--- config.mk ---
export PLATFORM = ihp-sg13g2
export DESIGN_NAME = reaction_meter
export DESIGN_NICKNAME = d
export VERILOG_FILES = /design/src/rtl/reaction_meter_pkg.sv /design/src/rtl/reaction_meter_ms_tick_gen.sv /design/src/rtl/reaction_meter.sv
export SDC_FILE = /design/constraint.sdc
export NUM_CORES = 1
export LEC_CHECK = 0
export BUFFER_PORTS_ARGS = -buffer_cell sg13g2_buf_2
export CELL_PAD_IN_SITES_DETAIL_PLACEMENT = 1
export CELL_PAD_IN_SITES_GLOBAL_PLACEMENT = 2
export CORE_UTILIZATION = 45
export DETAILED_ROUTE_END_ITERATION = 12
export PLACE_DENSITY_LB_ADDON = 0.1
export SKIP_LAST_GASP = 1
export SYNTH_ARGS = -nofsm -noshare
export SYNTH_HDL_FRONTEND = slang
export SYNTH_HIERARCHICAL = 1
export SYNTH_SLANG_ARGS = --single-unit
--- constraint.sdc ---
create_clock -name ck -period 4.1 [get_ports ck]
set_input_delay 0 -clock ck [delete_from_list [all_inputs] [get_ports ck]]
set_output_delay 0 -clock ck [all_outputs]
set_load 0.01 [all_outputs]
--- src/rtl/reaction_meter_pkg.sv ---
// Shared constants for the reaction meter: state encoding, LFSR seed/taps,
// default prescaler division and the LFSR step function.
package reaction_meter_pkg;

  typedef enum logic [1:0] {
    ST_IDLE  = 2'd0,
    ST_DELAY = 2'd1,
    ST_ARMED = 2'd2
  } state_e;

  localparam int unsigned DEF_TICK_DIV = 100_000;

  localparam logic [15:0] LFSR_SEED = 16'hACE1;
  // Taps 16,14,13,11 expressed as bit positions 15,13,12,10.
  localparam logic [15:0] LFSR_TAPS = 16'hB400;

  // One Fibonacci step: shift left, feed back the XOR of the tapped bits.
  // A non-zero state never maps to zero with these maximal-length taps.
  function automatic logic [15:0] lfsr_next(input logic [15:0] cur);
    return {cur[14:0], ^(cur & LFSR_TAPS)};
  endfunction

endpackage

--- src/rtl/reaction_meter_ms_tick_gen.sv ---
// Millisecond prescaler: counts 0..TICK_DIV-1 and flags the last count.
// clr restarts the count so the first tick lands TICK_DIV cycles later.
module ms_tick_gen
  import reaction_meter_pkg::*;
#(
  parameter int unsigned TICK_DIV = DEF_TICK_DIV
) (
  input  logic ck,
  input  logic reset,
  input  logic clr,
  output logic tick
);

  localparam int unsigned CW = (TICK_DIV > 1) ? $clog2(TICK_DIV) : 1;
  localparam logic [CW-1:0] LAST = CW'(TICK_DIV - 1);

  logic [CW-1:0] cnt_q;
  logic [CW-1:0] cnt_d;

  assign tick = (cnt_q == LAST);

  // Next count: clear wins, otherwise wrap at the last value.
  always_comb begin
    cnt_d = cnt_q + CW'(1);
    if (clr || tick) begin
      cnt_d = '0;
    end
  end

  // Prescaler register.
  always_ff @(posedge ck or negedge reset) begin
    if (!reset) begin
      cnt_q <= '0;
    end else begin
      cnt_q <= cnt_d;
    end
  end

endmodule

--- src/rtl/reaction_meter.sv ---
// Reaction meter: random pre-delay, stimulus LED, millisecond measurement
// of the response with false-start and timeout detection.
module reaction_meter
  import reaction_meter_pkg::*;
#(
  parameter int unsigned TICK_DIV     = DEF_TICK_DIV,
  parameter int unsigned MAX_MS       = 5000,
  parameter int unsigned MIN_DELAY_MS = 1000,
  parameter int unsigned DELAY_MASK   = 2047,
  parameter int unsigned RES_W        = 13
) (
  input  logic             ck,
  input  logic             reset,
  input  logic             start,
  input  logic             resp,
  output logic             led,
  output logic             busy,
  output logic [RES_W-1:0] result_ms,
  output logic             valid,
  output logic             timeout,
  output logic             early
);

  // MIN_DELAY_MS + DELAY_MASK and MAX_MS are assumed to fit in RES_W bits;
  // the target sum below is deliberately not wrapped or saturated.
  localparam logic [RES_W-1:0] MAX_V   = RES_W'(MAX_MS);
  localparam logic [RES_W-1:0] MAX_M1  = RES_W'(MAX_MS - 1);
  localparam logic [RES_W-1:0] MIN_V   = RES_W'(MIN_DELAY_MS);
  localparam logic [15:0]      MASK_V  = 16'(DELAY_MASK);

  state_e           state_q, state_d;
  logic [15:0]      lfsr_q;
  logic [RES_W-1:0] ms_cnt_q, ms_cnt_d;
  logic [RES_W-1:0] target_q, target_d;
  logic [RES_W-1:0] result_q, result_d;
  logic             led_q, led_d;
  logic             busy_q, busy_d;
  logic             valid_q, valid_d;
  logic             timeout_q, timeout_d;
  logic             early_q, early_d;
  logic             tick;
  logic             clr;

  // Restart the prescaler on every state change so each state gets full
  // millisecond periods from its entry edge.
  assign clr = (state_d != state_q);

  ms_tick_gen #(
    .TICK_DIV (TICK_DIV)
  ) u_tick (
    .ck    (ck),
    .reset (reset),
    .clr   (clr),
    .tick  (tick)
  );

  // Next-state, counter and output decode; resp takes priority over tick.
  always_comb begin
    state_d   = state_q;
    ms_cnt_d  = ms_cnt_q;
    target_d  = target_q;
    result_d  = result_q;
    valid_d   = 1'b0;
    timeout_d = 1'b0;
    early_d   = 1'b0;
    unique case (state_q)
      ST_IDLE: begin
        if (start) begin
          state_d  = ST_DELAY;
          target_d = MIN_V + RES_W'(lfsr_q & MASK_V);
          ms_cnt_d = '0;
        end
      end
      ST_DELAY: begin
        if (resp) begin
          state_d = ST_IDLE;
          early_d = 1'b1;
        end else if (tick) begin
          if (ms_cnt_q == target_q - RES_W'(1)) begin
            state_d  = ST_ARMED;
            ms_cnt_d = '0;
          end else begin
            ms_cnt_d = ms_cnt_q + RES_W'(1);
          end
        end
      end
      ST_ARMED: begin
        if (resp) begin
          state_d  = ST_IDLE;
          result_d = ms_cnt_q;
          valid_d  = 1'b1;
        end else if (tick) begin
          if (ms_cnt_q == MAX_M1) begin
            state_d   = ST_IDLE;
            result_d  = MAX_V;
            timeout_d = 1'b1;
          end else begin
            ms_cnt_d = ms_cnt_q + RES_W'(1);
          end
        end
      end
      default: begin
        state_d = ST_IDLE;
      end
    endcase
    led_d  = (state_d == ST_ARMED);
    busy_d = (state_d != ST_IDLE);
  end

  // State, counters, LFSR and registered outputs.
  always_ff @(posedge ck or negedge reset) begin
    if (!reset) begin
      state_q   <= ST_IDLE;
      lfsr_q    <= LFSR_SEED;
      ms_cnt_q  <= '0;
      target_q  <= '0;
      result_q  <= '0;
      led_q     <= 1'b0;
      busy_q    <= 1'b0;
      valid_q   <= 1'b0;
      timeout_q <= 1'b0;
      early_q   <= 1'b0;
    end else begin
      state_q   <= state_d;
      lfsr_q    <= lfsr_next(lfsr_q);
      ms_cnt_q  <= ms_cnt_d;
      target_q  <= target_d;
      result_q  <= result_d;
      led_q     <= led_d;
      busy_q    <= busy_d;
      valid_q   <= valid_d;
      timeout_q <= timeout_d;
      early_q   <= early_d;
    end
  end

  assign led       = led_q;
  assign busy      = busy_q;
  assign result_ms = result_q;
  assign valid     = valid_q;
  assign timeout   = timeout_q;
  assign early     = early_q;

endmodule

# Word level (Yosys, flattened, before mapping)
# Index checks and enable logic that the tools add are counted.
[totals]
ff_bits = 79
elab_cells = 65
[op_classes]
add_sub_neg = 4
eq_ne = 13
mux = 27
reduce_logical = 10
[ops]
columns = ["op", "count"]
rows = [
  ["13-bit 2-to-1 mux", 10],
  ["13-bit one-hot mux with 3 select lines", 1],
  ["17-bit by 1-bit adder with 17-bit output, second input constant", 1],
  ["17-bit == test, second input constant", 1],
  ["17-bit 2-to-1 mux", 1],
  ["16-bit XOR reduction", 1],
  ["2-bit 2-to-1 mux", 7],
  ["13-bit by 1-bit adder with 13-bit output, second input constant", 1],
  ["13-bit == test", 1],
  ["13-bit == test, second input constant", 1],
  ["13-bit by 1-bit subtractor with 13-bit output, second input constant", 1],
  ["10-bit by 11-bit adder with 12-bit output, first input constant", 1],
  ["2-bit != test, second input constant", 4],
  ["1-bit 2-to-1 mux", 7],
  ["7-bit AND reduction", 1],
  ["2-bit one-hot mux with 3 select lines", 1],
  ["2-bit nonzero test", 3],
  ["2-bit == test, second input constant", 2],
  ["2-bit by 1-bit != test with 1-bit output, second input constant", 2],
  ["3-bit AND reduction", 1],
  ["3-bit nonzero test", 1],
  ["2-bit by 1-bit == test with 1-bit output, second input constant", 1],
  ["2-bit logical NOT", 1],
  ["2-bit != test", 1],
  ["2 further kinds", 2],
]

# Longest topological paths before layout
# Gate-level depths: netlist of run 1.
[depth]
ltp_word = 9
ltp_mapped = 13
mapped_depth_nobuf = 11

# Hierarchy
# Netlist of run 1, hierarchy kept.
[modules_own_cells]
columns = ["module", "instances", "cells_per_inst", "area_per_inst_um2", "seq_area_each_um2"]
rows = [
  ["reaction_meter", 1, 306, 5344.6, 2939.3],
  ["ms_tick_gen", 1, 88, 1547.7, 832.8],
]

# Least setup slack after synthesis of run 1
# Ideal clock, no wire load.
[synth_path]
path_type = "register to register"
startpoint = "register u_tick.cnt_q[0]"
endpoint = "register ms_cnt_q[9]"
setup_ns = 0.138
arrival_ns = 1.666
path_slack_ns = 2.296
stages_incl_launch_ff = 11
cell_sequence = "dfrbpq_1 -> and4_1 -> buf_1 -> nand2_1 -> nor3_1 -> nand2b_1 -> nor2_1 -> a21oi_1 -> nor2_1 -> mux2_1 -> nor4_1"
[synth_between]
elab_chain_len = 3
[synth_lines]
columns = ["item", "line_no", "text"]
rows = [
  ["start: declaration", "reaction_meter_ms_tick_gen.sv:17", "logic [CW-1:0] cnt_q;"],
  ["start signal: assignment", "reaction_meter_ms_tick_gen.sv:35", "cnt_q <= cnt_d;"],
  ["17-bit == test (*)", "reaction_meter_ms_tick_gen.sv:20", "assign tick = (cnt_q == LAST);"],
  ["named net tick", "reaction_meter.sv:41", "logic tick;"],
  ["2-bit by 1-bit != test with 1-bit output (no source line)", "--", ""],
  ["7-bit AND reduction (no source line) (*)", "--", ""],
  ["end signal: assignment", "reaction_meter.sv:126", "ms_cnt_q <= ms_cnt_d;"],
  ["end: declaration", "reaction_meter.sv:33", "logic [RES_W-1:0] ms_cnt_q, ms_cnt_d;"],
]
# The timed path passes the listed nets; every way through them passes the cells marked *.
# A chain may end at the register's enable or synchronous reset.

# Worst setup path in the final report of run 1
[layout_path]
startpoint = "register u_tick.cnt_q[0]"
endpoint = "register u_tick.cnt_q[16]"
[layout_between]
elab_chain_len = 7
[layout_lines]
columns = ["item", "line_no", "text"]
rows = [
  ["17-bit == test (*)", "reaction_meter_ms_tick_gen.sv:20", ""],
  ["named net tick", "reaction_meter.sv:41", ""],
  ["2-bit 2-to-1 mux, on equally long branches", "reaction_meter.sv:92, reaction_meter.sv:78", ""],
  ["2-bit 2-to-1 mux, on equally long branches", "reaction_meter.sv:88, reaction_meter.sv:75", ""],
  ["2-bit one-hot mux with 3 select lines (*)", "reaction_meter.sv:66", "unique case (state_q)"],
  ["2-bit != test (*)", "reaction_meter.sv:46", "assign clr = (state_d != state_q);"],
  ["named net clr", "reaction_meter.sv:42", "logic clr;"],
  ["1-bit logical OR (*)", "reaction_meter_ms_tick_gen.sv:25", "if (clr || tick) begin"],
  ["17-bit 2-to-1 mux (*)", "reaction_meter_ms_tick_gen.sv:25", ""],
  ["named net u_tick.cnt_d[16]", "reaction_meter_ms_tick_gen.sv:18", "logic [CW-1:0] cnt_d;"],
]
# Marked as above.

==> flow_summary_export.csv, run 1 <==
group,metric,value,unit
worst_setup_path,critPathSlowestCell,"and4_1",
clock_network,clkSinkCount,77,
pwr,irDropWorstVdd,4.56,mV
finish,drive_gt1_frac,0.0897,
route,via_per_inst,6.42,
worst_setup_path,worstPathArrival,2.50,ns
grt,grt_pass1_wl,19500,microns
synth,syn_area,0.00689,sq mm
synth,synth_nets,398,
sta,hold_violations,0,
synth,ys_seq_area_frac,0.547,
run_status,violations,"max-fanout violations",
clock_network,post_cts_resized,0,
sta,clock.fmax,435,MHz
worst_setup_path,end_kind,"flip-flop",
min_path,hp-class,"flip-flop to flip-flop",
die,die-area,0.0252,sq mm
route,drt_iter0_markers,100,
grt,antenna_found_initial,0,
synth,synth_top_area_frac,0.547,
sta,period_needed,2.30,ns
grt,grt_start_max_net_pins,17,
worst_setup_path,path_buf_inv,3,
clock_network,clockBufferDepth,2,
pwr,leakagePower,454,nW
run,drv_cap,0,
die,fp-row-count,32,
die,io_pins,22,
synth,synth_cells,394,
pwr,p_per_area,225,mW/mm^2
sta,setup_tns,0,ns
sta,postLayoutSetupSlackWorst,1.80,ns
worst_setup_path,cp_top_family,"simple AND/OR/NAND/NOR gates",
grt,grt_usage,0.0669,
route,wl_per_cell,26.4,microns
finish,mostFrequentLayoutCells,"dfrbpq_1, inv_1, nor2_1",
route,dr.pass1.iters,4,
synth,yosysWarnings,4,
grt,gr-total-overflow,0,
run_status,outcome,"finished with violations",
sta,hold_slack,0.214,ns
die,die_y,159,microns
sta,drv_fanout,1,
finish,layout_commonest_cell,"dfrbpq_1",
placed_design,hpwl,8770,microns
route,ant_nets,0,
worst_setup_path,path_cells,"and4_1, nand2_1, nor3_1, inv_1, nor3_1, nand2b_1, o21ai_1, a221oi_1, inv_1, o21ai_1, buf_1, a21oi_1",
placed_design,port_buffers,21,
die,core_area,0.0149,sq mm
clock_network,cts_tree,"built",
worst_setup_path,startpoint_type,"flip-flop",
synth,synth.distinct_cells,29,
synth,synth_area_leaders,"dfrbpq_1, nor2_1, xnor2_1",
clock_network,cts_max_level,4,
worst_setup_path,cp.required,4.30,ns
route,wl,11800,microns
die,n_tap_cell,0,
placed_design,place_ws,1.81,ns
sta,slew_viol_final,0,
die,fp.dieW,159,microns
sta,worstMarginPinSlew,0.414,ns
route,drc,0,
worst_setup_path,slowest_delay,0.28,ns
worst_setup_path,worstPathMaxFanout,8,
synth,syn_area_per_cell,17.5,sq um
die,start_util,0.462,
sta,min_period_over_period,0.561,
finish,insertedDiodeCount,0,
clock_network,clock_latency,0.33,ns
finish,syn_to_final_growth,9.71,%
sta,slew-limit-headroom,0.835,
synth,synthFlopType,"dfrbpq_1",
placed_design,place.gp.congestion,0.460,
synth,synth-seq-cells,77,
sta,rsz0062_at_grt,"false",
worst_setup_path,critical_path_class,"flip-flop to flip-flop",
route,vias,2862,
finish,nNetsFinal,449,
clock_network,clkSlewWorstSetupHoldPaths,0.03,ns
synth,synth_top_area_cell,"dfrbpq_1",
sta,finClkSkew,0.00634,ns
clock_network,cts_buffers,17,
grt,grt_pass1_vias,3089,
sta,setup_viol,0,
clock_network,ctsRootBufferMaster,"buf_4",
-- synthesized netlist by cell type (2+ instances only) --
cell and number:
dfrbpq_1 77, nor2_1 38, inv_1 36, o21ai_1 25, nor3_1 18, a22oi_1 17
xnor2_1 17, xor2_1 16, nand2_1 15, a21oi_1 14, nand3_1 13, buf_1 12
nand2b_1 11, nor4_1 11, and2_1 10, mux2_1 10, nand4_1 10, nor2b_1 8
a21o_1 6, and3_1 5, nand3b_1 5, and4_1 4, or2_1 4, or3_1 4
a221oi_1 2, buf_2 2, buf_8 2
-- cells by family after synthesis --
family	count (synthesis)	synth area share
AO/OA/AOI/OAI	64	0.0934
XOR/XNOR	33	0.0695
buffers and inverters	52	0.0505
flip-flops	77	0.547
multiplexers	10	0.0263
AND/OR/NAND/NOR	158	0.213
-- final cells by class --
class	instances	area, sq um
fillers	1004	7360
multi-input cells	265	2770
flip-flops and latches	77	3770
repair buffers	48	414
clock buffers	17	392
inverters	36	196
clock inverters	3	16.3
-- what timing repair did --
item | CTS | global route
endpoints found under the setup margin | 0 | 0
endpoints found under the hold margin | 8 | 0
setup buffers | 0 | 0
hold buffers | 3 | 0
-- through the flow --
step,power (W),cells,cell area (sq um),utilization
finish,0.00170,446,7560,0.507
global route,0.00177,446,7560,0.507
CTS,0.00172,446,7560,0.507
detailed placement,0.00122,423,7110,0.476
global placement,0.00121,423,7110,0.476
floorplan,0.00118,394,6890,-
-- sequential cells by signal (all words and copies together), names as in the netlist --
register      count
lfsr_q           16
valid             1
target_q         12
u_tick/cnt_q     17
result_ms        13
early             1
state_q           1
led               1
ms_cnt_q         13
busy              1
timeout           1
-- power breakdown --
part / switching, W / internal (W) / total [W]
combinational: 0.0000708 / 0.0000566 / 0.000128
sequential: 0.0000333 / 0.00105 / 0.00108
clock: 0.000193 / 0.000296 / 0.000489
-- final timing paths --
path                                            from                          to  slack [ns]  cells after the start
max                        u_tick/cnt_q[0]$_DFF_PN0_  u_tick/cnt_q[16]$_DFF_PN0_        1.80                     12
min                              lfsr_q[1]$_DFF_PN0_         lfsr_q[2]$_DFF_PN0_        0.21                      0
max reg2reg                u_tick/cnt_q[0]$_DFF_PN0_  u_tick/cnt_q[16]$_DFF_PN0_        1.80                     12
min reg2reg                      lfsr_q[1]$_DFF_PN0_         lfsr_q[2]$_DFF_PN0_        0.21                      0
max in group asynchronous                      reset    ms_cnt_q[10]$_DFFE_PN0P_        3.11                      5
min in group asynchronous                      reset         lfsr_q[7]$_DFF_PN1_        0.27                      2
-- layer usage --
layer,vias up,track usage,share of wire,wire length [microns]
Metal3,34,0.104,0.43,5110
Metal2,1310,0.172,0.56,6550
Metal1,1518,-,-,-
Metal5,-,0,0,0
Metal4,0,0,0.011,129
Power figures use the tool's default switching activity.
==> run 2: changes to the inputs <==
--- a/config.mk
+++ b/config.mk
@@ -8,7 +8,7 @@
 export BUFFER_PORTS_ARGS = -buffer_cell sg13g2_buf_2
 export CELL_PAD_IN_SITES_DETAIL_PLACEMENT = 1
 export CELL_PAD_IN_SITES_GLOBAL_PLACEMENT = 2
-export CORE_UTILIZATION = 45
+export CORE_UTILIZATION = 37
 export DETAILED_ROUTE_END_ITERATION = 12
 export PLACE_DENSITY_LB_ADDON = 0.1
 export SKIP_LAST_GASP = 1
==> constraint.sdc (replaced) <==
create_clock -name ck -period 2.06 [get_ports ck]
set_input_delay 0 -clock ck [delete_from_list [all_inputs] [get_ports ck]]
set_output_delay 0 -clock ck [all_outputs]
set_load 0.01 [all_outputs]
==> flow_summary_export.csv, run 2 (synthesis gave the netlist of run 1 again) <==
group,metric,value,unit
clock_network,clkSlewWorstSetupHoldPaths,0.03,ns
sta,finClkSkew,0.00469,ns
sta,worstMarginPinSlew,0.377,ns
clock_network,clockBufferDepth,2,
finish,reg_top3,"u_tick/cnt_q: 17 flops, lfsr_q: 16 flops",
placed_design,port_buffers,21,
finish,top_register,"u_tick/cnt_q",
grt,use_metal4,0,
grt,grt_usage,0.0610,
route,dr.pass1.iters,4,
run,drv_cap,0,
sta,postLayoutSetupSlackWorst,0.161,ns
grt,grt.busiest_layer,"Metal2",
clock_network,clkSinkCount,77,
placed_design,place.gp.congestion,0.439,
run_status,outcome,"finished with violations",
sta,drv_fanout,1,
run_status,violations,"max-fanout violations",
route,drc,0,
finish,nFillCells,1219,
finish,design_area,0.00778,sq mm
sta,min_period_over_period,0.922,
finish,mostFrequentLayoutCells,"dfrbpq_1, buf_1, inv_1",
die,io_pins,22,
pwr,leakagePower,635,nW
route,vias,2974,
finish,drive_gt1_frac,0.0959,
worst_setup_path,startpoint_type,"flip-flop",
die,n_tap_cell,0,
worst_setup_path,critical_path_class,"flip-flop to flip-flop",
die,fp.dieW,171,microns
route,drt_iter0_markers,150,
worst_setup_path,critPathSlowestCell,"dfrbpq_1",
route,ant_nets,0,
die,die-area,0.0294,sq mm
clock_network,cts_tree,"built",
finish,syn_to_final_growth,12.8,%
sta,slew_viol_final,0,
placed_design,dpl_cell_area,0.00723,sq mm
grt,grt_start_max_net_pins,17,
pwr,irDropWorstVdd,3.23,mV
worst_setup_path,cp_top_family,"simple AND/OR/NAND/NOR gates",
sta,period_needed,1.90,ns
die,start_util,0.384,
sta,setup_viol,0,
sta,hold_slack,0.217,ns
die,die_y,171,microns
grt,antenna_found_initial,0,
clock_network,ctsRootBufferMaster,"buf_4",
worst_setup_path,worstPathArrival,2.09,ns
route,wl_per_cell,26.3,microns
sta,hold_violations,0,
grt,gr-usage-metal3,0.0999,
worst_setup_path,worstPathMaxFanout,4,
placed_design,place_ws,0.0535,ns
worst_setup_path,path_buf_inv,2,
worst_setup_path,slowest_delay,0.21,ns
die,fp-row-count,35,
grt,grt_pass1_wl,20200,microns
grt,gr-total-overflow,0,
route,wl,12400,microns
route,via_per_inst,6.34,
worst_setup_path,cp.required,2.25,ns
worst_setup_path,reg2reg_slack,0.16,ns
grt,grt_pass1_vias,3136,
pwr,p_per_area,440,mW/mm^2
sta,slew-limit-headroom,0.850,
finish,nNetsFinal,472,
worst_setup_path,end_kind,"flip-flop",
die,core_area,0.0180,sq mm
finish,insertedDiodeCount,0,
clock_network,cts_buffers,17,
worst_setup_path,path_cells,"nor4_1, nand4_1, nor3_2, buf_1, nand3b_1, a21oi_1, a21oi_1, nor2_2, buf_1, mux2_1, nor4_1",
clock_network,clock_latency,0.33,ns
sta,clock.fmax,526,MHz
finish,largest_reg_flops,17,
placed_design,hpwl,9250,microns
clock_network,cts_max_level,4,
min_path,hp-class,"flip-flop to flip-flop",
grt,metal2_usage,0.149,
finish,layout_commonest_cell,"dfrbpq_1",
## run 2: changes by cell type in the layout (fill, tap and decap cells not counted)
cell	delta
buf_1	+21
nor2_2	+2
nor3_2	+1
nor3_1	-1
buf_8	+2
nor2_1	-2
## run 2: per-stage QoR
step,utilization,power [W],TNS [ns],instances
after global routing,0.433,0.00356,-0.0216,469
after detailed placement,0.402,0.00244,0,438
after CTS,0.428,0.00345,0,461
after floorplan,-,0.00234,0,394
final,0.433,0.00342,0,469
after global placement,0.402,0.00244,0,438
## run 2: cell type report
class | count | area, sq um | share of cell area
repair buffers | 71 | 613 | 0.0789
clock buffers | 17 | 392 | 0.0504
clock inverters | 3 | 16.3 | 0.00210
flip-flops and latches | 77 | 3770 | 0.485
inverters | 36 | 196 | 0.0252
multi-input cells | 265 | 2790 | 0.358
## run 2: final timing paths
check | startpoint | end | cells past startpoint
min | lfsr_q[1]$_DFF_PN0_ | lfsr_q[2]$_DFF_PN0_ | 0
min reg2reg | lfsr_q[1]$_DFF_PN0_ | lfsr_q[2]$_DFF_PN0_ | 0
max in group asynchronous | reset | result_ms[8]$_DFFE_PN0P_ | 5
min in group asynchronous | reset | u_tick/cnt_q[7]$_DFF_PN0_ | 2
max reg2reg | u_tick/cnt_q[8]$_DFF_PN0_ | ms_cnt_q[9]$_DFFE_PN0P_ | 11
max | u_tick/cnt_q[8]$_DFF_PN0_ | ms_cnt_q[9]$_DFFE_PN0P_ | 11
## run 2: report_power, final
group          internal [W]  total, W  switching [W]
logic              0.000132  0.000281       0.000149
registers           0.00209   0.00215      0.0000607
clock network      0.000589  0.000987       0.000397
total               0.00281   0.00342       0.000606
## run 2: what timing repair did
item,4_1_cts,5_1_grt
setup buffers,0,8
endpoints found under the setup margin,0,25
resized for setup,0,3
endpoints found under the hold margin,4,0
hold buffers,3,0
## run 2: metal layers
layer,share of wire,wire length [microns],vias to the layer above
Metal2,0.53,6580,1386
Metal5,0,0,-
Metal4,0.0055,68,0
Metal3,0.46,5710,23
Metal1,-,-,1565
